Note: the PDK is modified. The flow below ran on ASAP7 with modified .lib files, in which the cells' delays, pin capacitances and power were randomly rescaled. The results are therefore not those of the original ASAP7. The other PDK files (.lef, .gds, wire RC) are unchanged.

`config.mk`:
```
export PLATFORM = asap7
export DESIGN_NAME = led_pattern_sequencer
export DESIGN_NICKNAME = d
export VERILOG_FILES = /design/src/rtl/led_seq_pkg.sv /design/src/rtl/led_step_prescaler.sv /design/src/rtl/led_pattern_sequencer.sv
export SDC_FILE = /design/constraint.sdc
export NUM_CORES = 1
export LEC_CHECK = 0
export ABC_AREA = 1
export ABC_CLOCK_PERIOD_IN_PS = 225
export BC_NLDM_LIB_FILES = /design/modified/asap7sc7p5t_AO_RVT_FF_nldm_211120.lib /design/modified/asap7sc7p5t_INVBUF_RVT_FF_nldm_220122.lib /design/modified/asap7sc7p5t_OA_RVT_FF_nldm_211120.lib /design/modified/asap7sc7p5t_SIMPLE_RVT_FF_nldm_211120.lib /design/modified/asap7sc7p5t_SEQ_RVT_FF_nldm_220123.lib
export BUFFER_PORTS_ARGS = -buffer_cell BUFx2_ASAP7_75t_R
export CELL_PAD_IN_SITES_DETAIL_PLACEMENT = 1
export CELL_PAD_IN_SITES_GLOBAL_PLACEMENT = 2
export CORE_MARGIN = 1.2
export CORE_UTILIZATION = 40
export CORNER = BC
export CTS_CLUSTER_DIAMETER = 25
export DETAILED_ROUTE_END_ITERATION = 16
export PLACE_DENSITY_LB_ADDON = 0.1
export SETUP_SLACK_MARGIN = 15.0
export SYNTH_ARGS = -nofsm -noshare
export SYNTH_HDL_FRONTEND = slang
export SYNTH_SLANG_ARGS = --single-unit
```
`constraint.sdc`:
```
# times in ps, capacitances in fF
create_clock -name clk -period 225 [get_ports clk]
set_input_delay 45 -clock clk [delete_from_list [all_inputs] [get_ports clk]]
set_output_delay 45 -clock clk [all_outputs]
set_load 2 [all_outputs]
```
`src/rtl/led_seq_pkg.sv`:
```
// Shared types and pattern rules for the LED pattern sequencer.
// Mode/state enums, PWM width, and the init/step pattern functions.
package led_seq_pkg;

    localparam int unsigned PWM_W     = 4;
    localparam int unsigned PAT_MAX_W = 32;

    typedef enum logic [1:0] {
        MODE_OFF   = 2'd0,
        MODE_BLINK = 2'd1,
        MODE_CHASE = 2'd2,
        MODE_COUNT = 2'd3
    } led_mode_e;

    typedef enum logic [1:0] {
        ST_IDLE = 2'd0,
        ST_RUN  = 2'd1,
        ST_PEND = 2'd2
    } seq_state_e;

    // All-ones mask for a pattern of width w (w <= PAT_MAX_W)
    function automatic logic [PAT_MAX_W-1:0] pattern_mask(
        input int unsigned w
    );
        logic [PAT_MAX_W-1:0] m;
        if (w >= PAT_MAX_W) m = '1;
        else m = (32'd1 << w) - 32'd1;
        return m;
    endfunction

    function automatic logic [PAT_MAX_W-1:0] pattern_init(
        input led_mode_e   m,
        input int unsigned w
    );
        logic [PAT_MAX_W-1:0] p;
        case (m)
            MODE_BLINK: p = pattern_mask(w);
            MODE_CHASE: p = 32'd1;
            default:    p = '0;
        endcase
        return p;
    endfunction

    function automatic logic [PAT_MAX_W-1:0] pattern_step(
        input led_mode_e            m,
        input logic [PAT_MAX_W-1:0] p,
        input int unsigned          w
    );
        logic [PAT_MAX_W-1:0] mk;
        logic [PAT_MAX_W-1:0] n;
        mk = pattern_mask(w);
        case (m)
            MODE_BLINK: n = ~p & mk;
            // rotate left within w bits: MSB re-enters at bit 0
            MODE_CHASE: n = ((p << 1) | (p >> (w - 1))) & mk;
            MODE_COUNT: n = (p + 32'd1) & mk;
            default:    n = '0;
        endcase
        return n;
    endfunction

endpackage

```
`src/rtl/led_step_prescaler.sv`:
```
// Step-rate prescaler: counts 0..DIV-1 and pulses tick_o on the last count.
// Ports: clk, rst (sync high), clear_i (hold at 0, no tick), tick_o.
module led_step_prescaler #(
    parameter int unsigned DIV = 12_500_000
) (
    input  logic clk,
    input  logic rst,
    input  logic clear_i,
    output logic tick_o
);

    localparam int unsigned CW = $clog2(DIV);
    localparam logic [CW-1:0] LAST = CW'(DIV - 1);

    logic [CW-1:0] cnt_q;
    logic [CW-1:0] cnt_d;

    assign tick_o = !clear_i && (cnt_q == LAST);

    always_comb begin
        cnt_d = cnt_q + CW'(1);
        if (clear_i || tick_o) cnt_d = '0;
    end

    always_ff @(posedge clk) begin
        if (rst) cnt_q <= '0;
        else     cnt_q <= cnt_d;
    end

endmodule

```
`src/rtl/led_pattern_sequencer.sv`:
```
// LED bank sequencer: OFF/BLINK/CHASE/COUNT patterns stepped by a prescaler;
// mode requests via valid/ready, applied only on step boundaries.
// Ports: clk, rst, run, mode_valid, mode[1:0], mode_ready, led, busy,
// step_tick; with LED_PWM_EN defined also bright[3:0] (per-bit PWM gate).
module led_pattern_sequencer
    import led_seq_pkg::*;
#(
    parameter int unsigned STEP_DIV = 12_500_000,
    parameter int unsigned NUM_LEDS = 5
) (
    input  logic                clk,
    input  logic                rst,
`ifdef LED_PWM_EN
    input  logic [PWM_W-1:0]    bright,
`endif
    input  logic                run,
    input  logic                mode_valid,
    input  logic [1:0]          mode,
    output logic                mode_ready,
    output logic [NUM_LEDS-1:0] led,
    output logic                busy,
    output logic                step_tick
);

    seq_state_e state_q, state_d;
    led_mode_e  cur_q, cur_d;
    led_mode_e  pend_q, pend_d;

    logic [NUM_LEDS-1:0] pat_q, pat_d;
    logic [NUM_LEDS-1:0] led_q, led_d;
    logic [NUM_LEDS-1:0] gate;

    logic tick;
    logic accept;
    led_mode_e req;

    led_step_prescaler #(
        .DIV (STEP_DIV)
    ) u_presc (
        .clk     (clk),
        .rst     (rst),
        .clear_i (state_q == ST_IDLE),
        .tick_o  (tick)
    );

    assign mode_ready = (state_q != ST_PEND);
    assign busy       = (state_q != ST_IDLE);
    assign step_tick  = tick;
    assign accept     = mode_valid && mode_ready;
    assign req        = led_mode_e'(mode);
    assign led        = led_q;

`ifdef LED_PWM_EN
    logic [PWM_W-1:0] pwm_q;

    always_ff @(posedge clk) begin
        if (rst) pwm_q <= '0;
        else     pwm_q <= pwm_q + PWM_W'(1);
    end

    assign gate = {NUM_LEDS{pwm_q < bright}};
`else
    assign gate = '1;
`endif

    always_comb begin
        state_d = state_q;
        cur_d   = cur_q;
        pend_d  = pend_q;
        pat_d   = pat_q;
        unique case (state_q)
            ST_IDLE: begin
                if (accept) cur_d = req;
                if (run) begin
                    state_d = ST_RUN;
                    pat_d   = NUM_LEDS'(pattern_init(cur_d, NUM_LEDS));
                end
            end
            ST_RUN: begin
                if (!run) begin
                    state_d = ST_IDLE;
                end else begin
                    if (tick) begin
                        pat_d = NUM_LEDS'(pattern_step(
                            cur_q, 32'(pat_q), NUM_LEDS));
                    end
                    // a request on a tick cycle waits for the next tick
                    if (accept) begin
                        pend_d  = req;
                        state_d = ST_PEND;
                    end
                end
            end
            ST_PEND: begin
                if (!run) begin
                    state_d = ST_IDLE;
                end else if (tick) begin
                    cur_d   = pend_q;
                    pat_d   = NUM_LEDS'(pattern_init(pend_q, NUM_LEDS));
                    state_d = ST_RUN;
                end
            end
            default: state_d = ST_IDLE;
        endcase
    end

    always_comb begin
        led_d = '0;
        if (state_d != ST_IDLE) led_d = pat_d & gate;
    end

    always_ff @(posedge clk) begin
        if (rst) begin
            state_q <= ST_IDLE;
            cur_q   <= MODE_OFF;
            pend_q  <= MODE_OFF;
            pat_q   <= '0;
            led_q   <= '0;
        end else begin
            state_q <= state_d;
            cur_q   <= cur_d;
            pend_q  <= pend_d;
            pat_q   <= pat_d;
            led_q   <= led_d;
        end
    end

endmodule

```
`asap7_excerpts/config.mk`:
```
# Some lines of asap7/config.mk
# A value set with ?= is a default, which the design's own settings replace.
export DONT_USE_CELLS          = *x1p*_ASAP7* *xp*_ASAP7*
export DONT_USE_CELLS          += SDF* ICG*
export IO_PLACER_H             ?= M4
export IO_PLACER_V             ?= M5
export MIN_ROUTING_LAYER       ?= M2
export MIN_CLK_ROUTING_LAYER   ?= M4
export MAX_ROUTING_LAYER       ?= M7
```
`asap7_excerpts/tech.lef`:
```
# Some lines of asap7/lef/asap7_tech_1x_201209.lef
LAYER M1
  TYPE ROUTING ;
  DIRECTION VERTICAL ;
  PITCH 0.036 ;
  WIDTH 0.018 ;
END M1
LAYER M2
  TYPE ROUTING ;
  DIRECTION HORIZONTAL ;
  WIDTH 0.018 ;
  PITCH 0.045 0.036 ;
END M2
LAYER M3
  TYPE ROUTING ;
  DIRECTION VERTICAL ;
  PITCH 0.036 ;
  WIDTH 0.018 ;
END M3
LAYER M4
  TYPE ROUTING ;
  DIRECTION HORIZONTAL ;
  PITCH 0.048 ;
  WIDTH 0.024 ;
END M4
LAYER M5
  TYPE ROUTING ;
  DIRECTION VERTICAL ;
  PITCH 0.048 ;
  WIDTH 0.024 ;
END M5
LAYER M6
  TYPE ROUTING ;
  DIRECTION HORIZONTAL ;
  PITCH 0.064 ;
  WIDTH 0.032 ;
END M6
LAYER M7
  TYPE ROUTING ;
  DIRECTION VERTICAL ;
  PITCH 0.064 ;
  WIDTH 0.032 ;
  TYPE ROUTING ;
  DIRECTION VERTICAL ;
END M7
# Some lines of asap7/lef/asap7sc7p5t_28_R_1x_220121a.lef
SITE asap7sc7p5t
  CLASS CORE ;
  SIZE 0.054 BY 0.270 ;
END asap7sc7p5t
```
`asap7_excerpts/setRC.tcl`:
```
# Some lines of asap7/setRC.tcl
# Resistance in kohm and capacitance in fF, per um of wire. Final timing uses extracted values instead.
set_layer_rc -layer M2 -resistance 4.62311E-02 -capacitance 1.84542E-01
set_layer_rc -layer M3 -resistance 3.63251E-02 -capacitance 1.53955E-01
set_layer_rc -layer M4 -resistance 2.03083E-02 -capacitance 1.89434E-01
set_layer_rc -layer M5 -resistance 1.93005E-02 -capacitance 1.71593E-01
set_layer_rc -layer M6 -resistance 1.18619E-02 -capacitance 1.76146E-01
set_layer_rc -layer M7 -resistance 1.25311E-02 -capacitance 1.47030E-01
set_wire_rc -signal -resistance 3.23151E-02 -capacitance 1.73323E-01
set_wire_rc -clock -resistance 5.13971E-02 -capacitance 1.44549E-01
```
`asap7_excerpts/modified/cells.lib`:
```
/* Modified .lib (not the original ASAP7 values) */
/* Excerpt of the modified library that the flow read. It holds, for a selection of cell families,
   the type with the most instances after synthesis of the first run. It also covers part of the
   worst setup path after synthesis of the first run. Some of that path's arcs have their delay
   table, with only the index points near the path's slews and loads. The other tables are samples,
   cut to their first index points. All files have the units and conditions of the first. Other
   cells, attributes and tables are omitted. */
/* /design/modified/asap7sc7p5t_AO_RVT_FF_nldm_211120.lib (modified) */
library (asap7sc7p5t_AO_RVT_FF_nldm_211120) {
  delay_model : table_lookup;
  capacitive_load_unit (1,ff);
  leakage_power_unit : "1pW";
  time_unit : "1ps";
  voltage_unit : "1V";
  input_threshold_pct_fall : 50;
  input_threshold_pct_rise : 50;
  nom_voltage : 0.77;
  output_threshold_pct_fall : 50;
  output_threshold_pct_rise : 50;
  slew_lower_threshold_pct_fall : 10;
  slew_lower_threshold_pct_rise : 10;
  slew_upper_threshold_pct_fall : 90;
  slew_upper_threshold_pct_rise : 90;
  lu_table_template (delay_template_7x7_x1) {
    variable_1 : input_net_transition;
    variable_2 : total_output_net_capacitance;
  }
  cell (AO21x1_ASAP7_75t_R) {
    area : 0.08748;
    leakage_power () {
      value : 69.7128;
    }
    pin (Y) {
      direction : output;
      function : "(A1 * A2) + (B)";
      max_capacitance : 46.08;
      timing () {
        related_pin : "A1";
        timing_sense : positive_unate;
        timing_type : combinational;
        cell_rise (delay_template_7x7_x1) {
          index_1 ("5, 10");
          index_2 ("0.72, 1.44, 2.88");
          values ( \
            "12.4286, 14.7214, 18.8281", \
            "13.3135, 15.6101, 19.7114" \
          );
        }
      }
    }
    pin (A1) {
      direction : input;
      capacitance : 0.824611;
    }
    pin (A2) {
      direction : input;
      capacitance : 0.84345;
    }
    pin (B) {
      direction : input;
      capacitance : 0.843836;
    }
  }
}
/* /design/modified/asap7sc7p5t_INVBUF_RVT_FF_nldm_220122.lib (modified) */
library (asap7sc7p5t_INVBUF_RVT_FF_nldm_211120) {
  lu_table_template (delay_template_7x7_x1) {
    variable_1 : input_net_transition;
    variable_2 : total_output_net_capacitance;
  }
  power_lut_template (power_template_7x7_x1) {
    variable_1 : input_transition_time;
    variable_2 : total_output_net_capacitance;
  }
  cell (BUFx2_ASAP7_75t_R) {
    area : 0.0729;
    leakage_power () {
      value : 110.463;
    }
    pin (Y) {
      direction : output;
      function : "A";
      max_capacitance : 92.16;
      timing () {
        related_pin : "A";
        timing_sense : positive_unate;
        timing_type : combinational;
        cell_rise (delay_template_7x7_x1) {
          index_1 ("5, 10");
          index_2 ("1.44, 2.88, 5.76");
          values ( \
            "10.5231, 12.4196, 15.7825", \
            "11.7875, 13.6792, 17.0441" \
          );
        }
      }
    }
    pin (A) {
      direction : input;
      capacitance : 0.721303;
    }
  }
  cell (INVx1_ASAP7_75t_R) {
    area : 0.04374;
    leakage_power () {
      value : 24.136;
    }
    pin (Y) {
      direction : output;
      function : "!A";
      max_capacitance : 46.08;
      internal_power () {
        related_pin : "A";
        rise_power (power_template_7x7_x1) {
          index_1 ("5, 10, 20");
          index_2 ("0.72, 1.44, 2.88");
          values ( \
            "0.146747, 0.151136, 0.154737", \
            "0.141292, 0.143934, 0.146607", \
            "0.143198, 0.14423, 0.145091" \
          );
        }
      }
    }
    pin (A) {
      direction : input;
      capacitance : 0.834134;
    }
  }
  cell (INVx5_ASAP7_75t_R) {
    area : 0.10206;
    pin (Y) {
      direction : output;
      function : "!A";
      max_capacitance : 184.32;
      timing () {
        related_pin : "A";
        timing_sense : negative_unate;
        timing_type : combinational;
        cell_fall (delay_template_7x7_x1) {
          index_1 ("20, 40");
          index_2 ("2.88, 5.76");
          values ( \
            "6.13545, 8.38827", \
            "7.62657, 10.6451" \
          );
        }
      }
    }
    pin (A) {
      direction : input;
      capacitance : 3.93867;
    }
  }
}
/* /design/modified/asap7sc7p5t_OA_RVT_FF_nldm_211120.lib (modified) */
library (asap7sc7p5t_OA_RVT_FF_nldm_211120) {
  lu_table_template (delay_template_7x7_x1) {
    variable_1 : input_net_transition;
    variable_2 : total_output_net_capacitance;
  }
  cell (OAI21x1_ASAP7_75t_R) {
    area : 0.11664;
    leakage_power () {
      value : 103.479;
    }
    pin (Y) {
      direction : output;
      function : "(!A1 * !A2) + (!B)";
      max_capacitance : 46.08;
      timing () {
        related_pin : "A1";
        timing_sense : negative_unate;
        timing_type : combinational;
        cell_rise (delay_template_7x7_x1) {
          index_1 ("5, 10");
          index_2 ("0.72, 1.44");
          values ( \
            "7.92906, 9.92164", \
            "9.4947, 11.456" \
          );
        }
      }
    }
    pin (A1) {
      direction : input;
      capacitance : 1.64815;
    }
    pin (A2) {
      direction : input;
      capacitance : 1.43496;
    }
    pin (B) {
      direction : input;
      capacitance : 1.83392;
    }
  }
}
/* /design/modified/asap7sc7p5t_SIMPLE_RVT_FF_nldm_211120.lib (modified) */
library (asap7sc7p5t_SIMPLE_RVT_FF_nldm_250407) {
  lu_table_template (delay_template_7x7) {
    variable_1 : input_net_transition;
    variable_2 : total_output_net_capacitance;
  }
  power_lut_template (power_template_7x7) {
    variable_1 : input_transition_time;
    variable_2 : total_output_net_capacitance;
  }
  cell (AND3x1_ASAP7_75t_R) {
    area : 0.08748;
    cell_leakage_power : 70.2857;
    leakage_power () {
      value : 70.2857;
    }
    pin (Y) {
      direction : output;
      function : "(A * B * C)";
      max_capacitance : 46.08;
    }
    pin (A) {
      direction : input;
      capacitance : 0.895051;
    }
    pin (B) {
      direction : input;
      capacitance : 0.839052;
    }
    pin (C) {
      direction : input;
      capacitance : 0.884221;
    }
  }
  cell (AND3x2_ASAP7_75t_R) {
    area : 0.10206;
    pin (Y) {
      direction : output;
      function : "(A * B * C)";
      max_capacitance : 92.16;
      timing () {
        related_pin : "A";
        timing_sense : positive_unate;
        timing_type : combinational;
        cell_rise (delay_template_7x7) {
          index_1 ("5, 10, 20");
          index_2 ("1.44, 2.88");
          values ( \
            "21.572, 24.7635", \
            "22.9815, 26.1733", \
            "26.0124, 29.1858" \
          );
        }
      }
    }
    pin (A) {
      direction : input;
      capacitance : 0.896153;
    }
    pin (B) {
      direction : input;
      capacitance : 0.838899;
    }
    pin (C) {
      direction : input;
      capacitance : 0.88436;
    }
  }
  cell (NAND2x1_ASAP7_75t_R) {
    area : 0.08748;
    cell_leakage_power : 50.3857;
    leakage_power () {
      value : 50.3857;
    }
    pin (Y) {
      direction : output;
      function : "(!A) + (!B)";
      max_capacitance : 46.08;
      internal_power () {
        related_pin : "B";
        rise_power (power_template_7x7) {
          index_1 ("5, 10");
          index_2 ("0.72, 1.44");
          values ( \
            "0.277121, 0.302983", \
            "0.252751, 0.275189" \
          );
        }
      }
    }
    pin (A) {
      direction : input;
      capacitance : 1.61847;
    }
    pin (B) {
      direction : input;
      capacitance : 1.62082;
    }
  }
  cell (NAND2x2_ASAP7_75t_R) {
    area : 0.1458;
    pin (Y) {
      direction : output;
      function : "(!A) + (!B)";
      max_capacitance : 92.16;
      timing () {
        related_pin : "A";
        timing_sense : negative_unate;
        timing_type : combinational;
        cell_rise (delay_template_7x7) {
          index_1 ("20, 40");
          index_2 ("2.88, 5.76, 11.52, 23.04");
          values ( \
            "9.08604, 11.6355, 16.4393, 25.9494", \
            "12.0914, 15.4159, 20.7805, 30.3056" \
          );
        }
      }
      timing () {
        related_pin : "B";
        timing_sense : negative_unate;
        timing_type : combinational;
        cell_rise (delay_template_7x7) {
          index_1 ("5, 10, 20, 40");
          index_2 ("2.88, 5.76, 11.52, 23.04");
          values ( \
            "5.23434, 7.70852, 12.504, 21.9838", \
            "6.22598, 8.71193, 13.5394, 23.0528", \
            "8.03818, 10.7992, 15.6426, 25.1811", \
            "10.6039, 14.2279, 19.9048, 29.4896" \
          );
        }
      }
    }
    pin (A) {
      direction : input;
      capacitance : 3.14863;
    }
    pin (B) {
      direction : input;
      capacitance : 3.33264;
    }
  }
  cell (NOR2x1_ASAP7_75t_R) {
    area : 0.08748;
    cell_leakage_power : 64.6808;
    leakage_power () {
      value : 64.6808;
    }
    pin (Y) {
      direction : output;
      function : "(!A * !B)";
      max_capacitance : 46.08;
    }
    pin (A) {
      direction : input;
      capacitance : 1.24196;
    }
    pin (B) {
      direction : input;
      capacitance : 1.25878;
    }
  }
  cell (NOR2x2_ASAP7_75t_R) {
    area : 0.1458;
    pin (Y) {
      direction : output;
      function : "(!A * !B)";
      max_capacitance : 92.16;
      timing () {
        related_pin : "B";
        timing_sense : negative_unate;
        timing_type : combinational;
        cell_fall (delay_template_7x7) {
          index_1 ("5, 10, 20, 40, 80");
          index_2 ("1.44, 2.88, 5.76, 11.52");
          values ( \
            "5.69209, 7.47677, 10.8568, 17.4389", \
            "6.99085, 8.91113, 12.3304, 18.9587", \
            "8.66694, 11.2064, 15.2744, 21.9986", \
            "10.9095, 14.2106, 19.5289, 27.8619", \
            "13.8927, 18.2292, 25.2423, 36.2373" \
          );
        }
      }
    }
    pin (A) {
      direction : input;
      capacitance : 2.40347;
    }
    pin (B) {
      direction : input;
      capacitance : 2.5383;
    }
  }
  cell (OR3x2_ASAP7_75t_R) {
    area : 0.10206;
    pin (Y) {
      direction : output;
      function : "(A) + (B) + (C)";
      max_capacitance : 92.16;
      timing () {
        related_pin : "A";
        timing_sense : positive_unate;
        timing_type : combinational;
        cell_rise (delay_template_7x7) {
          index_1 ("5, 10, 20");
          index_2 ("2.88, 5.76, 11.52");
          values ( \
            "11.5954, 14.9796, 21.4576", \
            "12.8836, 16.2754, 22.7605", \
            "14.975, 18.3814, 24.8767" \
          );
        }
      }
    }
    pin (A) {
      direction : input;
      capacitance : 0.824759;
    }
    pin (B) {
      direction : input;
      capacitance : 0.772549;
    }
    pin (C) {
      direction : input;
      capacitance : 0.810694;
    }
  }
  cell (OR4x1_ASAP7_75t_R) {
    area : 0.10206;
    cell_leakage_power : 56.6808;
    leakage_power () {
      value : 56.6808;
    }
    pin (Y) {
      direction : output;
      function : "(A) + (B) + (C) + (D)";
      max_capacitance : 46.08;
    }
    pin (A) {
      direction : input;
      capacitance : 0.827732;
    }
    pin (B) {
      direction : input;
      capacitance : 0.773193;
    }
    pin (C) {
      direction : input;
      capacitance : 0.771541;
    }
    pin (D) {
      direction : input;
      capacitance : 0.794358;
    }
  }
  cell (XNOR2x2_ASAP7_75t_R) {
    area : 0.16038;
    cell_leakage_power : 158.996;
    leakage_power () {
      value : 158.996;
    }
    pin (Y) {
      direction : output;
      function : "(A * B) + (!A * !B)";
      max_capacitance : 92.16;
      timing () {
        related_pin : "A";
        timing_sense : non_unate;
        timing_type : combinational;
        cell_rise (delay_template_7x7) {
          index_1 ("5, 10, 20");
          index_2 ("1.44, 2.88, 5.76");
          values ( \
            "22.6015, 25.0729, 29.5101", \
            "23.8609, 26.3382, 30.7709", \
            "26.0651, 28.5393, 32.9834" \
          );
        }
      }
    }
    pin (A) {
      direction : input;
      capacitance : 1.42856;
    }
    pin (B) {
      direction : input;
      capacitance : 1.33893;
    }
  }
}
/* /design/modified/asap7sc7p5t_SEQ_RVT_FF_nldm_220123.lib (modified) */
library (asap7sc7p5t_SEQ_RVT_FF_nldm_220123) {
  lu_table_template (delay_template_7x7) {
    variable_1 : input_net_transition;
    variable_2 : total_output_net_capacitance;
  }
  power_lut_template (passive_power_template_7x1) {
    variable_1 : input_transition_time;
  }
  cell (DFFHQNx1_ASAP7_75t_R) {
    area : 0.2916;
    leakage_power () {
      value : 174.81;
    }
    pin (QN) {
      direction : output;
      function : "IQN";
      max_capacitance : 46.08;
      timing () {
        related_pin : "CLK";
        timing_sense : non_unate;
        timing_type : rising_edge;
        cell_rise (delay_template_7x7) {
          index_1 ("5, 10");
          index_2 ("5.76, 11.52");
          values ( \
            "54.7485, 71.6643", \
            "56.4019, 73.3315" \
          );
        }
      }
    }
    pin (CLK) {
      direction : input;
      capacitance : 0.662953;
      internal_power () {
        when : "(!D * !QN)";
        fall_power (passive_power_template_7x1) {
          index_1 ("5, 10");
          values ( \
            "0.839429, 0.832653" \
          );
        }
      }
    }
    pin (D) {
      direction : input;
      capacitance : 0.789114;
    }
    ff (IQN,IQNN) {
      clocked_on : "CLK";
      next_state : "!D";
    }
  }
}
```
Results with the modified .lib:
# Word level (Yosys, flattened, before mapping)

Index checks and enable logic that the tools add are counted.

Register bits after elaboration: 40
Input bits: 6
Output and inout port bits: 8
Logic and storage cells: 56

Add/subtract/negate cells: 2
Equal/unequal tests: 13
Multiplexer cells: 20
Bitwise operators: 3
Reduce and logical (&&, ||, !) cells: 12

Operator list:

| cell                                                  | count |
|---|---|
| case mux 5 bit (3 select lines)                       | 2 |
| two-way mux 5 bit                                     | 5 |
| adder 24 x 1 -> 24 bit, second input constant         | 1 |
| equality test 24 bit, second input constant           | 1 |
| case mux 5 bit (2 select lines)                       | 2 |
| two-way mux 2 bit                                     | 9 |
| equality test 2 bit, second input constant            | 5 |
| equality test 2 x 1 -> 1 bit, second input constant   | 4 |
| case mux 2 bit (3 select lines)                       | 1 |
| AND reduction 3 bit                                   | 2 |
| nonzero test 2 bit                                    | 3 |
| adder 5 x 1 -> 5 bit, second input constant           | 1 |
| NOT 5 bit                                             | 1 |
| bitwise OR 5 x 1 -> 5 bit                             | 1 |
| inequality test 2 bit, second input constant          | 2 |
| case mux 2 bit (2 select lines)                       | 1 |
| OR reduction 2 bit                                    | 2 |
| logical AND 1 bit                                     | 2 |
| logical NOT 2 bit                                     | 1 |
| inequality test 2 x 1 -> 1 bit, second input constant | 1 |
| logical NOT 1 bit                                     | 1 |
| logical OR 1 bit                                      | 1 |
| NOT 1 bit                                             | 1 |

# Depth between registers and ports, before layout

Gate-level depths: netlist of the first run.

Depth in word-level cells: 9
Mapped depth: 14
Depth with buffers taken out: 13

# By module

From an unflattened synthesis of the first run, not the netlist that was laid out.

Cell total of the unflattened synthesis: 381
Area, all modules: 43.725 um^2

By module, submodules not included:

| module                | times used | cells an instance | area an instance (um^2) | seq. area each (um^2) |
|---|---|---|---|---|
| led_step_prescaler    | 1          | 201               | 23.911                  | 6.998 |
| led_pattern_sequencer | 1          | 180               | 19.814                  | 4.666 |

# Least setup slack after synthesis of the first run

Ideal clock, no wire load.

Path kind: register to register
Start point: reg u_presc.cnt_q[0]
End point: reg u_presc.cnt_q[21]
Library setup time: 16.3 ps
Arrival: 198.1 ps
Required time: 208.7 ps
Slack: 10.6 ps
Cell stages (with the launch flop): 11
Path buffers: 0
Clock period less this slack: 214.4 ps
Cells stage by stage: DFFHQNx1 > NOR2x2 > NAND2x2 > INVx5 > NAND2x2 > NOR2x2 > NAND2x2 > OR3x2 > NOR2x2 > NAND2x1 > AND3x2

Word-level cells in the longest chain between the ends: 4
Elaborated cells on any way between the ends: 5
Classes of those cells: add/sub (1); eq/ne (1); reduce/logical (3)

RTL lines:

| item                                                           | line                     | source |
|---|---|---|
| start, declared                                                | led_step_prescaler.sv:15 | `logic [CW-1:0] cnt_q;` |
| start signal, assigned                                         | led_step_prescaler.sv:27 | `else cnt_q <= cnt_d;` |
| branches (longest 4 deep; another with adder 24 x 1 -> 24 bit) | --                       |  |

Parallel ways; which one is timed is not known.
A chain may end at the register's enable or synchronous reset.

# Worst setup path after layout of the first run

Start point: reg u_presc.cnt_q[11]
End point: out step_tick

Word-level cells in the longest chain between the ends: 2

RTL lines:

| item                 | line                        | source |
|---|---|---|
| equality test 24 bit | led_step_prescaler.sv:18    | `assign tick_o = !clear_i && (cnt_q == LAST);` |
| logical AND 1 bit    | led_step_prescaler.sv:18    |  |
| end, declared        | led_pattern_sequencer.sv:22 | `output logic step_tick` |

No other way between the ends.

# Cells and area after synthesis of the first run, for the excerpt's cell types

Cells by type:

| cell                          | count | total area (um^2) |
|---|---|---|
| INVx1                         | 81    | 3.543 |
| NAND2x1                       | 69    | 6.036 |
| DFFHQNx1                      | 40    | 11.664 |
| NOR2x1                        | 39    | 3.412 |
| AO21x1                        | 24    | 2.100 |
| OAI21x1                       | 10    | 1.166 |
| AND3x1                        | 9     | 0.787 |
| NOR2x2                        | 8     | 1.166 |
| OR4x1                         | 7     | 0.714 |
| BUFx2                         | 6     | 0.437 |
| NAND2x2                       | 4     | 0.583 |
| AND3x2                        | 2     | 0.204 |
| XNOR2x2                       | 1     | 0.160 |
| INVx5                         | 1     | 0.102 |
| OR3x2                         | 1     | 0.102 |
| types not in the excerpt (22) | 76    | 10.279 |
| all cells                     | 378   | 42.457 |

# Cell delays on the worst setup path before layout of the first run

Ideal clock, no wire load.

Path kind: register to register
Clock arrival at the launching flip-flop: 0.0 ps

Arcs:

| cell     | arc       | edges        | input transition (ps) | load (fF) | cell delay (ps) | output arrival (ps) |
|---|---|---|---|---|---|---|
| DFFHQNx1 | CLK -> QN | rise -> rise | 0.0                   | 6.40      | 55.0            | 55.0 |
| NOR2x2   | A -> Y    | rise -> fall | 48.3                  | 4.68      | 20.6            | 75.5 |
| NAND2x2  | A -> Y    | fall -> rise | 23.8                  | 8.67      | 14.8            | 90.3 |
| INVx5    | A -> Y    | rise -> fall | 20.7                  | 5.46      | 8.2             | 98.6 |
| NAND2x2  | B -> Y    | fall -> rise | 9.8                   | 5.78      | 8.7             | 107.3 |
| NOR2x2   | B -> Y    | rise -> fall | 14.4                  | 5.06      | 12.7            | 120.0 |
| NAND2x2  | B -> Y    | fall -> rise | 24.7                  | 5.41      | 11.2            | 131.2 |
| OR3x2    | A -> Y    | rise -> rise | 13.9                  | 7.21      | 18.7            | 150.0 |
| NOR2x2   | B -> Y    | rise -> fall | 20.3                  | 6.21      | 15.9            | 165.8 |
| NAND2x1  | B -> Y    | fall -> rise | 21.7                  | 2.34      | 10.0            | 175.8 |
| AND3x2   | A -> Y    | rise -> rise | 12.7                  | 0.79      | 22.4            | 198.1 |

Arrival: 198.1 ps
Required time: 208.7 ps
Slack: 10.6 ps

Results with the modified .lib:
==> metrics.txt, run 1 <==
Syn Nets=384; run status=finished clean; multi-input combinational cell area=25.9 um2; Die X=12.7 um; Hold Violations, Final=0; commonest register cell after synthesis=DFFHQNx1; remaining max-slew budget at the tightest pin=0.797; share of layout cells above drive strength 1=0.324; Area growth, synth to finish=22.0%; drt initial violations=13; worst path arrival time=175 ps; Leak=37.8 nW; post-synthesis instance area=42.5 um2; Critical Path Fanout Max=2; via count=3,022; Switching Power=219 uW; # fillers=760; routed wire length=838 um; sequential cell area=11.8 um2; async set-or-reset flop fraction in the synthesized netlist=0; Total GRT Usage=0.0641; Worst Hold Depth=2; pwr/cell area=13,200 nW/um2; Syn. warnings=1; Routed WL per cell=1.61 um; area share of fa/ha/maj cells after synthesis=0; FMAX=4550 MHz; final worst slack=5.19 ps; clock edge transition at the registers on the reported setup and hold paths=31 ps; number of rows created at floorplan=37; complex-gate fraction of the synthesized area=0.134; max-slew violations=0; post-placement worst setup slack=11.1 ps; sequential fraction of design power=0.479; hpwl dp=623 um; drt pass-1 iters=2; Starting Density=0.414; total global routing overflow=0; number of diodes=0; buffer levels on the longest clock path=2; cell area reported after detailed placement=46.3 um2; Clock power frac=0.327; Post-Synthesis Cells=378; utilization after layout=0.505; Die Span Y=12.7 um; Seq/Total Area, Yosys=0.275; startpoint class of the critical path=flip-flop; Port Buffer Count=13; Root Buffer=BUFx2; worst-case register-to-register setup slack=6 ps; combinational family with the most area after synthesis=simple AND/OR/NAND/NOR gates; Final Skew=4.65 ps; min-delay worst type=in -> reg; Int Pwr=467 uW; DRC violation count after routing=0; required time worst endpoint=180 ps; global placer's final weighted congestion=0.563; via density per instance=5.79; Total Nets Final=453; Least-Margin Pin Slew=64.9 ps; area share of and/or/nand/nor cells after synthesis=0.459; highest ir drop seen on vdd=4.31 mV; Final Setup Violations=0; capturing element type of the critical path=primary output; Sink Count=40; number of levels the H-tree was split into=2; post-layout instance area=51.8 um2; placeable core region=102 um2; synthesized area per cell=0.112 um2; die area=161 um2; pin count of the biggest net entering global routing=14; wire length of the first global-routing pass=1360 um; remaining antenna violation count after routing=0; startpoint-to-endpoint class of the critical path=reg -> out; cell depth of the worst flop-to-flop path=14; unrepaired setup endpoints after global routing=true; number of global-route vias before repair=2,948; combinational group share of total power=0.194; TritonCTS clock tree=built; final critical path time including I/O delays and setup=220 ps; Switching Share=0.319; xor and xnor fraction of the mapped netlist area=0.00378; Max Cap Viol=0; number of ports placed on the die boundary=14; Skew-Pair Late Insertion Delay=37 ps; number of buffers created by CTS=5; final worst-path cycle share=0.977; flop and latch count out of synthesis=40; number of distinct library cell variants in the gate-level netlist after synthesis=37
cell type report:
class,instances,share of cell area
multi-input combinational,239,0.500
sequential,40,0.227
timing repair buffer,77,0.137
inverter,84,0.0760
tap,74,0.0417
clock buffer,7,0.0160
clock inverter,1,0.00197
flip-flops by register name, summed over array words and instances (netlist names):
| name | flops |
|---|---|
| cur_q | 2 |
| led | 5 |
| pat_q | 5 |
| pend_q | 2 |
| state_q | 2 |
| u_presc.cnt_q | 24 |
cell usage after synthesis (7+ instances only):
library cell | count | share of area
AND3x1 | 9 | 0.019
AO21x1 | 24 | 0.049
AOI21x1 | 11 | 0.030
DFFHQNx1 | 40 | 0.27
INVx1 | 81 | 0.083
NAND2x1 | 69 | 0.14
NAND3x1 | 23 | 0.087
NOR2x1 | 39 | 0.080
NOR2x2 | 8 | 0.027
OAI21x1 | 10 | 0.027
OR4x1 | 7 | 0.017
cells by family (layout without fill, tap and decap cells):
| group | count (synthesis) | after routing |
|---|---|---|
| flip-flops | 40 | 40 |
| XOR/XNOR | 1 | 1 |
| buffers and inverters | 99 | 169 |
| AO/OA/AOI/OAI | 54 | 54 |
| AND/OR/NAND/NOR | 184 | 184 |
placed cells by master, fill, tap and decap left out, types with 4 or more instances in the layout:
master,n
AND3x1,9
BUFx2,17
AND2x2,6
BUFx3,57
INVx1,74
OAI21x1,10
AOI21x1,11
NAND2x2,4
NAND2x1,69
DFFHQNx1,32
OR4x1,6
INVx2,6
NAND3x1,22
NOR2x1,36
DFFHQNx2,8
AND3x4,4
BUFx6f,6
AO21x1,24
NOR2x2,11
power groups by stage:
stage	clock, mW	sequential, mW	combinational [mW]
2_1_floorplan	0	0.339	0.109
3_3_place_gp	0	0.340	0.124
3_5_place_dp	0	0.340	0.124
4_1_cts	0.227	0.328	0.126
5_1_grt	0.238	0.329	0.140
6_report	0.224	0.328	0.133
final timing paths:
check | from | to
setup / recovery | u_presc.cnt_q[11] | step_tick
hold / removal | rst | pat_q[0]
setup reg to reg | u_presc.cnt_q[17] | u_presc.cnt_q[22]
hold reg to reg | u_presc.cnt_q[19] | u_presc.cnt_q[19]
worst max-delay path, stage by stage, from the launching register on:
cell and delay [ps]:
DFFHQNx1 49, NOR2x1 15, NAND2x1 10, INVx2 8
NAND3x1 11, NOR2x2 13, INVx2 8, NOR2x1 7
BUFx3 13
through the flow:
| step | power, mW | setup TNS (ps) | hold WS [ps] | cells |
|---|---|---|---|---|
| after floorplan | 0.448 | 0 | 39.5 | 378 |
| after global placement | 0.464 | 0 | 50.3 | 477 |
| after detailed placement | 0.465 | 0 | 50.3 | 477 |
| after CTS | 0.681 | 0 | 15.1 | 508 |
| after global routing | 0.707 | -8.63 | 14.6 | 522 |
| final | 0.685 | 0 | 16.0 | 522 |
routing by layer:
metal	routed length, um	up-vias	global-route usage
M1	-	1298	-
M2	411	1666	0.162
M3	388	50	0.123
M4	28	8	0.0141
M5	10	0	0.0125
M6	0	0	0
M7	0	-	0
repair_timing:
| item | 4_1_cts | 5_1_grt |
|---|---|---|
| gates cloned | 0 | 1 |
| hold buffers | 0 | 0 |
| setup endpoints to repair | 8 | 15 |
| pin swaps | 11 | 15 |
| resized for setup | 17 | 13 |
| setup buffers | 23 | 13 |
(Power assumes the default switching activity.)
==> inputs of run 2 (changes only) <==
--- a/config.mk
+++ b/config.mk
@@ -17,6 +17,7 @@
 export CTS_CLUSTER_DIAMETER = 25
 export DETAILED_ROUTE_END_ITERATION = 16
 export PLACE_DENSITY_LB_ADDON = 0.1
+export REMOVE_ABC_BUFFERS = 1
 export SETUP_SLACK_MARGIN = 15.0
 export SYNTH_ARGS = -nofsm -noshare
 export SYNTH_HDL_FRONTEND = slang
Results with the modified .lib:
==> metrics.txt, run 2 (synthesis results as in run 1) <==
startpoint class of the critical path=flip-flop; Port Buffer Count=13; remaining max-slew budget at the tightest pin=0.797; cts hold-fix bufs=0; source of the critical timing path=u_presc.cnt_q[11]; final hold slack=15.0 ps; via count=2,942; end of the worst register-to-register path=u_presc.cnt_q[21]; number of global-route vias before repair=2,962; Int Pwr=466 uW; wire length of the first global-routing pass=1370 um; Area growth, synth to finish=19.1%; highest-count cells in the layout ignoring fill and taps=INVx1, NAND2x1, BUFx3; number of levels the H-tree was split into=2; Total GRT Usage=0.0645; pin count of the biggest net entering global routing=15; drt initial violations=18; number of buffers created by CTS=5; Switching Share=0.324; TritonCTS clock tree=built; critical path cell sequence=NOR2x1, NAND2x1, INVx2, NAND3x1, NOR2x2, INVx2, NOR2x1, BUFx3; Least-Margin Pin Slew=64.9 ps; cell depth of the worst flop-to-flop path=11; Sink Count=40; unrepaired setup endpoints after global routing=true; Die X=12.7 um; total global routing overflow=0; DRC violation count after routing=0; Starting Density=0.414; clock edge transition at the registers on the reported setup and hold paths=32 ps; placeable core region=102 um2; FMAX=4510 MHz; Critical Path Fanout Max=3; Routed WL per cell=1.62 um; worst path arrival time=177 ps; final critical path time including I/O delays and setup=222 ps; CP bufs+invs=3; source of the worst register-to-register timing path=u_presc.cnt_q[0]; CP endpoint=step_tick; routed wire length=830 um; Stages on worst setup path=8; Clock power frac=0.337; global placer's final weighted congestion=0.526; min-delay worst type=in -> reg; Worst path top cell family by delay=simple AND/OR/NAND/NOR gates; max-slew violations=0; worst-case register-to-register setup slack=12 ps; Total Nets Final=443; run status=finished clean; Die Span Y=12.7 um; sequential fraction of design power=0.477; startpoint-to-endpoint class of the critical path=reg -> out; Leak=35.6 nW; final worst-path cycle share=0.986; # fillers=770; register ranked first by flip-flop count=u_presc.cnt_q; Switching Power=224 uW; number of diodes=0; Final Skew=4.21 ps; Slowest-stage cell, CP=DFFHQNx1; Max Cap Viol=0; combinational group share of total power=0.186; die area=161 um2; Root Buffer=BUFx2; number of rows created at floorplan=37; via density per instance=5.75; share of layout cells above drive strength 1=0.290; capturing element type of the critical path=primary output; Hold Violations, Final=0; Final Setup Violations=0; drt pass-1 iters=2; max FFs per register=24; remaining antenna violation count after routing=0; number of ports placed on the die boundary=14; pwr/cell area=13,600 nW/um2; post-route setup TNS=0 ps; Slowest Stage Delay on Critical Path=53 ps; buffer levels on the longest clock path=2; hpwl dp=652 um; most common cell after layout, fill and taps aside=INVx1; required time worst endpoint=180 ps; highest ir drop seen on vdd=3.81 mV; Skew-Pair Late Insertion Delay=38 ps
## run 2: power by group through the flow
stage	combinational (mW)	clock, mW	sequential [mW]
6_report	0.128	0.233	0.329
5_1_grt	0.135	0.245	0.329
4_1_cts	0.128	0.236	0.329
3_5_place_dp	0.125	0	0.341
3_3_place_gp	0.125	0	0.341
2_1_floorplan	0.0934	0	0.344
## run 2: layer usage
metal | wire, um | track usage
M7 | 0 | 0
M6 | 0 | 0
M5 | 16 | 0.0148
M4 | 14 | 0.0126
M3 | 439 | 0.144
M2 | 360 | 0.138
## run 2: worst min-delay path by stage
stage / startpoint / end / slack [ps] / cells past startpoint
2_1_floorplan: rst / pat_q[0] / 39 / 1
3_3_place_gp: u_presc.cnt_q[12] / u_presc.cnt_q[12] / 50 / 2
3_5_place_dp: u_presc.cnt_q[13] / u_presc.cnt_q[13] / 51 / 2
4_1_cts: rst / pat_q[0] / 14 / 2
5_1_grt: rst / pat_q[0] / 14 / 2
6_report: rst / pat_q[0] / 15 / 2
## run 2: layout make-up
class	count	area, um2	share of cell area
multi-input cells	239	25.9	0.511
clock buffers	6	0.802	0.0159
well taps	74	2.16	0.0427
flip-flops and latches	40	11.7	0.232
clock inverters	2	0.190	0.00375
repair buffers	67	5.98	0.118
inverters	84	3.88	0.0767
## run 2: metrics by stage
stage / worst slack, ps / total power, mW / utilization / instances / instance area (um2)
after floorplan: -36.7 / 0.437 / - / 363 / 40.8
after global placement: 13.4 / 0.465 / 0.454 / 479 / 46.5
after detailed placement: 12.7 / 0.465 / 0.454 / 479 / 46.5
after CTS: 2.04 / 0.693 / 0.482 / 503 / 49.4
after global routing: -5.28 / 0.709 / 0.493 / 512 / 50.6
final: 3.13 / 0.689 / 0.493 / 512 / 50.6
## run 2: repair_timing
item,CTS,global route
cloned,0,0
resized for setup,10,9
setup endpoints to repair,8,13
pin swaps,9,30
setup buffers,16,9
==> inputs of run 3 (changes only) <==
--- a/config.mk
+++ b/config.mk
@@ -6,13 +6,13 @@
 export NUM_CORES = 1
 export LEC_CHECK = 0
 export ABC_AREA = 1
-export ABC_CLOCK_PERIOD_IN_PS = 225
+export ABC_CLOCK_PERIOD_IN_PS = 215
 export BC_NLDM_LIB_FILES = /design/modified/asap7sc7p5t_AO_RVT_FF_nldm_211120.lib /design/modified/asap7sc7p5t_INVBUF_RVT_FF_nldm_220122.lib /design/modified/asap7sc7p5t_OA_RVT_FF_nldm_211120.lib /design/modified/asap7sc7p5t_SIMPLE_RVT_FF_nldm_211120.lib /design/modified/asap7sc7p5t_SEQ_RVT_FF_nldm_220123.lib
 export BUFFER_PORTS_ARGS = -buffer_cell BUFx2_ASAP7_75t_R
 export CELL_PAD_IN_SITES_DETAIL_PLACEMENT = 1
 export CELL_PAD_IN_SITES_GLOBAL_PLACEMENT = 2
 export CORE_MARGIN = 1.2
-export CORE_UTILIZATION = 40
+export CORE_UTILIZATION = 30
 export CORNER = BC
 export CTS_CLUSTER_DIAMETER = 25
 export DETAILED_ROUTE_END_ITERATION = 16
==> constraint.sdc (replaced) <==
# times in ps, capacitances in fF
create_clock -name clk -period 215 [get_ports clk]
set_input_delay 43 -clock clk [delete_from_list [all_inputs] [get_ports clk]]
set_output_delay 43 -clock clk [all_outputs]
set_load 2 [all_outputs]
Results with the modified .lib:
==> metrics.txt, run 3 (synthesis results as in run 1) <==
run status=finished clean; Total Nets Final=460; Max Cap Viol=0; unrepaired setup endpoints after global routing=true; Sink Count=40; final critical path time including I/O delays and setup=213 ps; capturing element type of the critical path=primary output; Slowest Stage Delay on Critical Path=49 ps; routed wire length=876 um; Routed WL per cell=1.62 um; worst path arrival time=170 ps; number of levels the H-tree was split into=2; most common cell after layout, fill and taps aside=INVx1; Critical Path Fanout Max=3; number of ports placed on the die boundary=14; clock edge transition at the registers on the reported setup and hold paths=19 ps; final worst-path cycle share=0.989; pwr/cell area=14,400 nW/um2; hpwl dp=697 um; HP Start=rst; Final Setup Violations=0; via density per instance=5.42; global placer's final weighted congestion=0.526; Worst path top cell family by delay=simple AND/OR/NAND/NOR gates; highest-count cells in the layout ignoring fill and taps=INVx1, NAND2x1, BUFx3; Power, Total=769 uW; number of diodes=0; Area growth, synth to finish=25.8%; Skew-Pair Late Insertion Delay=38 ps; number of buffers created by CTS=5; register ranked first by flip-flop count=u_presc.cnt_q; TritonCTS clock tree=built; buffer levels on the longest clock path=2; max-slew violations=0; Slowest-stage cell, CP=DFFHQNx1; remaining antenna violation count after routing=0; Die X=14.3 um; max FFs per register=24; number of rows created at floorplan=43; Die Span Y=14.3 um; source of the critical timing path=u_presc.cnt_q[11]; required time worst endpoint=172 ps; drt initial violations=41; critical path cell sequence=NOR2x1, NAND2x1, INVx2, NAND3x1, NOR2x2, INVx2, NOR2x1, BUFx3; remaining max-slew budget at the tightest pin=0.813; FMAX=4700 MHz; highest ir drop seen on vdd=4.64 mV; Leak=40.0 nW; min-delay worst type=in -> reg; source of the worst register-to-register timing path=u_presc.cnt_q[0]; wire length of the first global-routing pass=1410 um; startpoint-to-endpoint class of the critical path=reg -> out; Hold Violations, Final=0; final hold slack=14.0 ps; placeable core region=137 um2; total global routing overflow=0; CP bufs+invs=3; Starting Density=0.309; Least-Margin Pin Slew=59.9 ps; number of global-route vias before repair=2,939; Final Skew=3.31 ps; DRC violation count after routing=0; pin count of the biggest net entering global routing=13; Total GRT Usage=0.0540; Root Buffer=BUFx4; drt pass-1 iters=2; dpl cells=508; share of layout cells above drive strength 1=0.330; final std cells w/o fill=540; via count=2,928; startpoint class of the critical path=flip-flop; Port Buffer Count=13; die area=204 um2
[run 3: power breakdown]
group	leakage, nW	internal, mW	switching, mW
logic	30.8	0.0510	0.0925
clock network	1.35	0.163	0.119
registers	7.77	0.333	0.0104
total	40.0	0.547	0.222
[run 3: worst paths after layout]
kind	end	cells after the start	slack (ps)
max	step_tick	8	2
min	pat_q[0]	2	14
max reg2reg	u_presc.cnt_q[8]	11	7
min reg2reg	u_presc.cnt_q[18]	2	50
[run 3: final cells by class]
class,instances,area (um2)
fill,888,83.9
sequential,40,11.7
tap,86,2.51
timing repair buffer,84,7.96
inverter,84,3.91
multi-input combinational,239,26.2
clock buffer,7,1.18
[run 3: what timing repair did]
item | 4_1_cts | 5_1_grt
endpoints found under the setup margin | 5 | 25
pin swaps | 10 | 24
hold buffers | 0 | 0
hold endpoints to repair | 0 | 0
setup buffers | 13 | 11
gates cloned | 1 | 0
resized for setup | 18 | 22
[run 3: routing by layer]
layer  vias up  routed length, um  global-route usage
M2        1565                373               0.110
M3          33                464               0.120
M5           0                 19              0.0147
M6           0                  0                   0
M1        1312                  -                   -
M4          18                 18              0.0145
M7           -                  0                   0
[run 3: stage by stage]
stage	TNS [ps]	setup slack, ps	utilization	cell area, um2
after floorplan	-454	-46.7	-	40.8
after global placement	0	11.4	0.352	48.4
after detailed placement	0	8.49	0.352	48.4
after CTS	-0.286	-0.286	0.375	51.6
after global routing	-6.93	-6.41	0.389	53.4
final	0	2.36	0.389	53.4
[run 3: worst reg2reg max path: stages (launching register included)]
cell and delay (ps):
DFFHQNx1 50, NOR2x2 16, NAND2x2 11, BUFx3 12, BUFx6f 11, NOR2x2 9
NAND3x1 12, AND3x4 30, BUFx12f 15, OAI21x1 11, AO21x1 17, INVx1 6
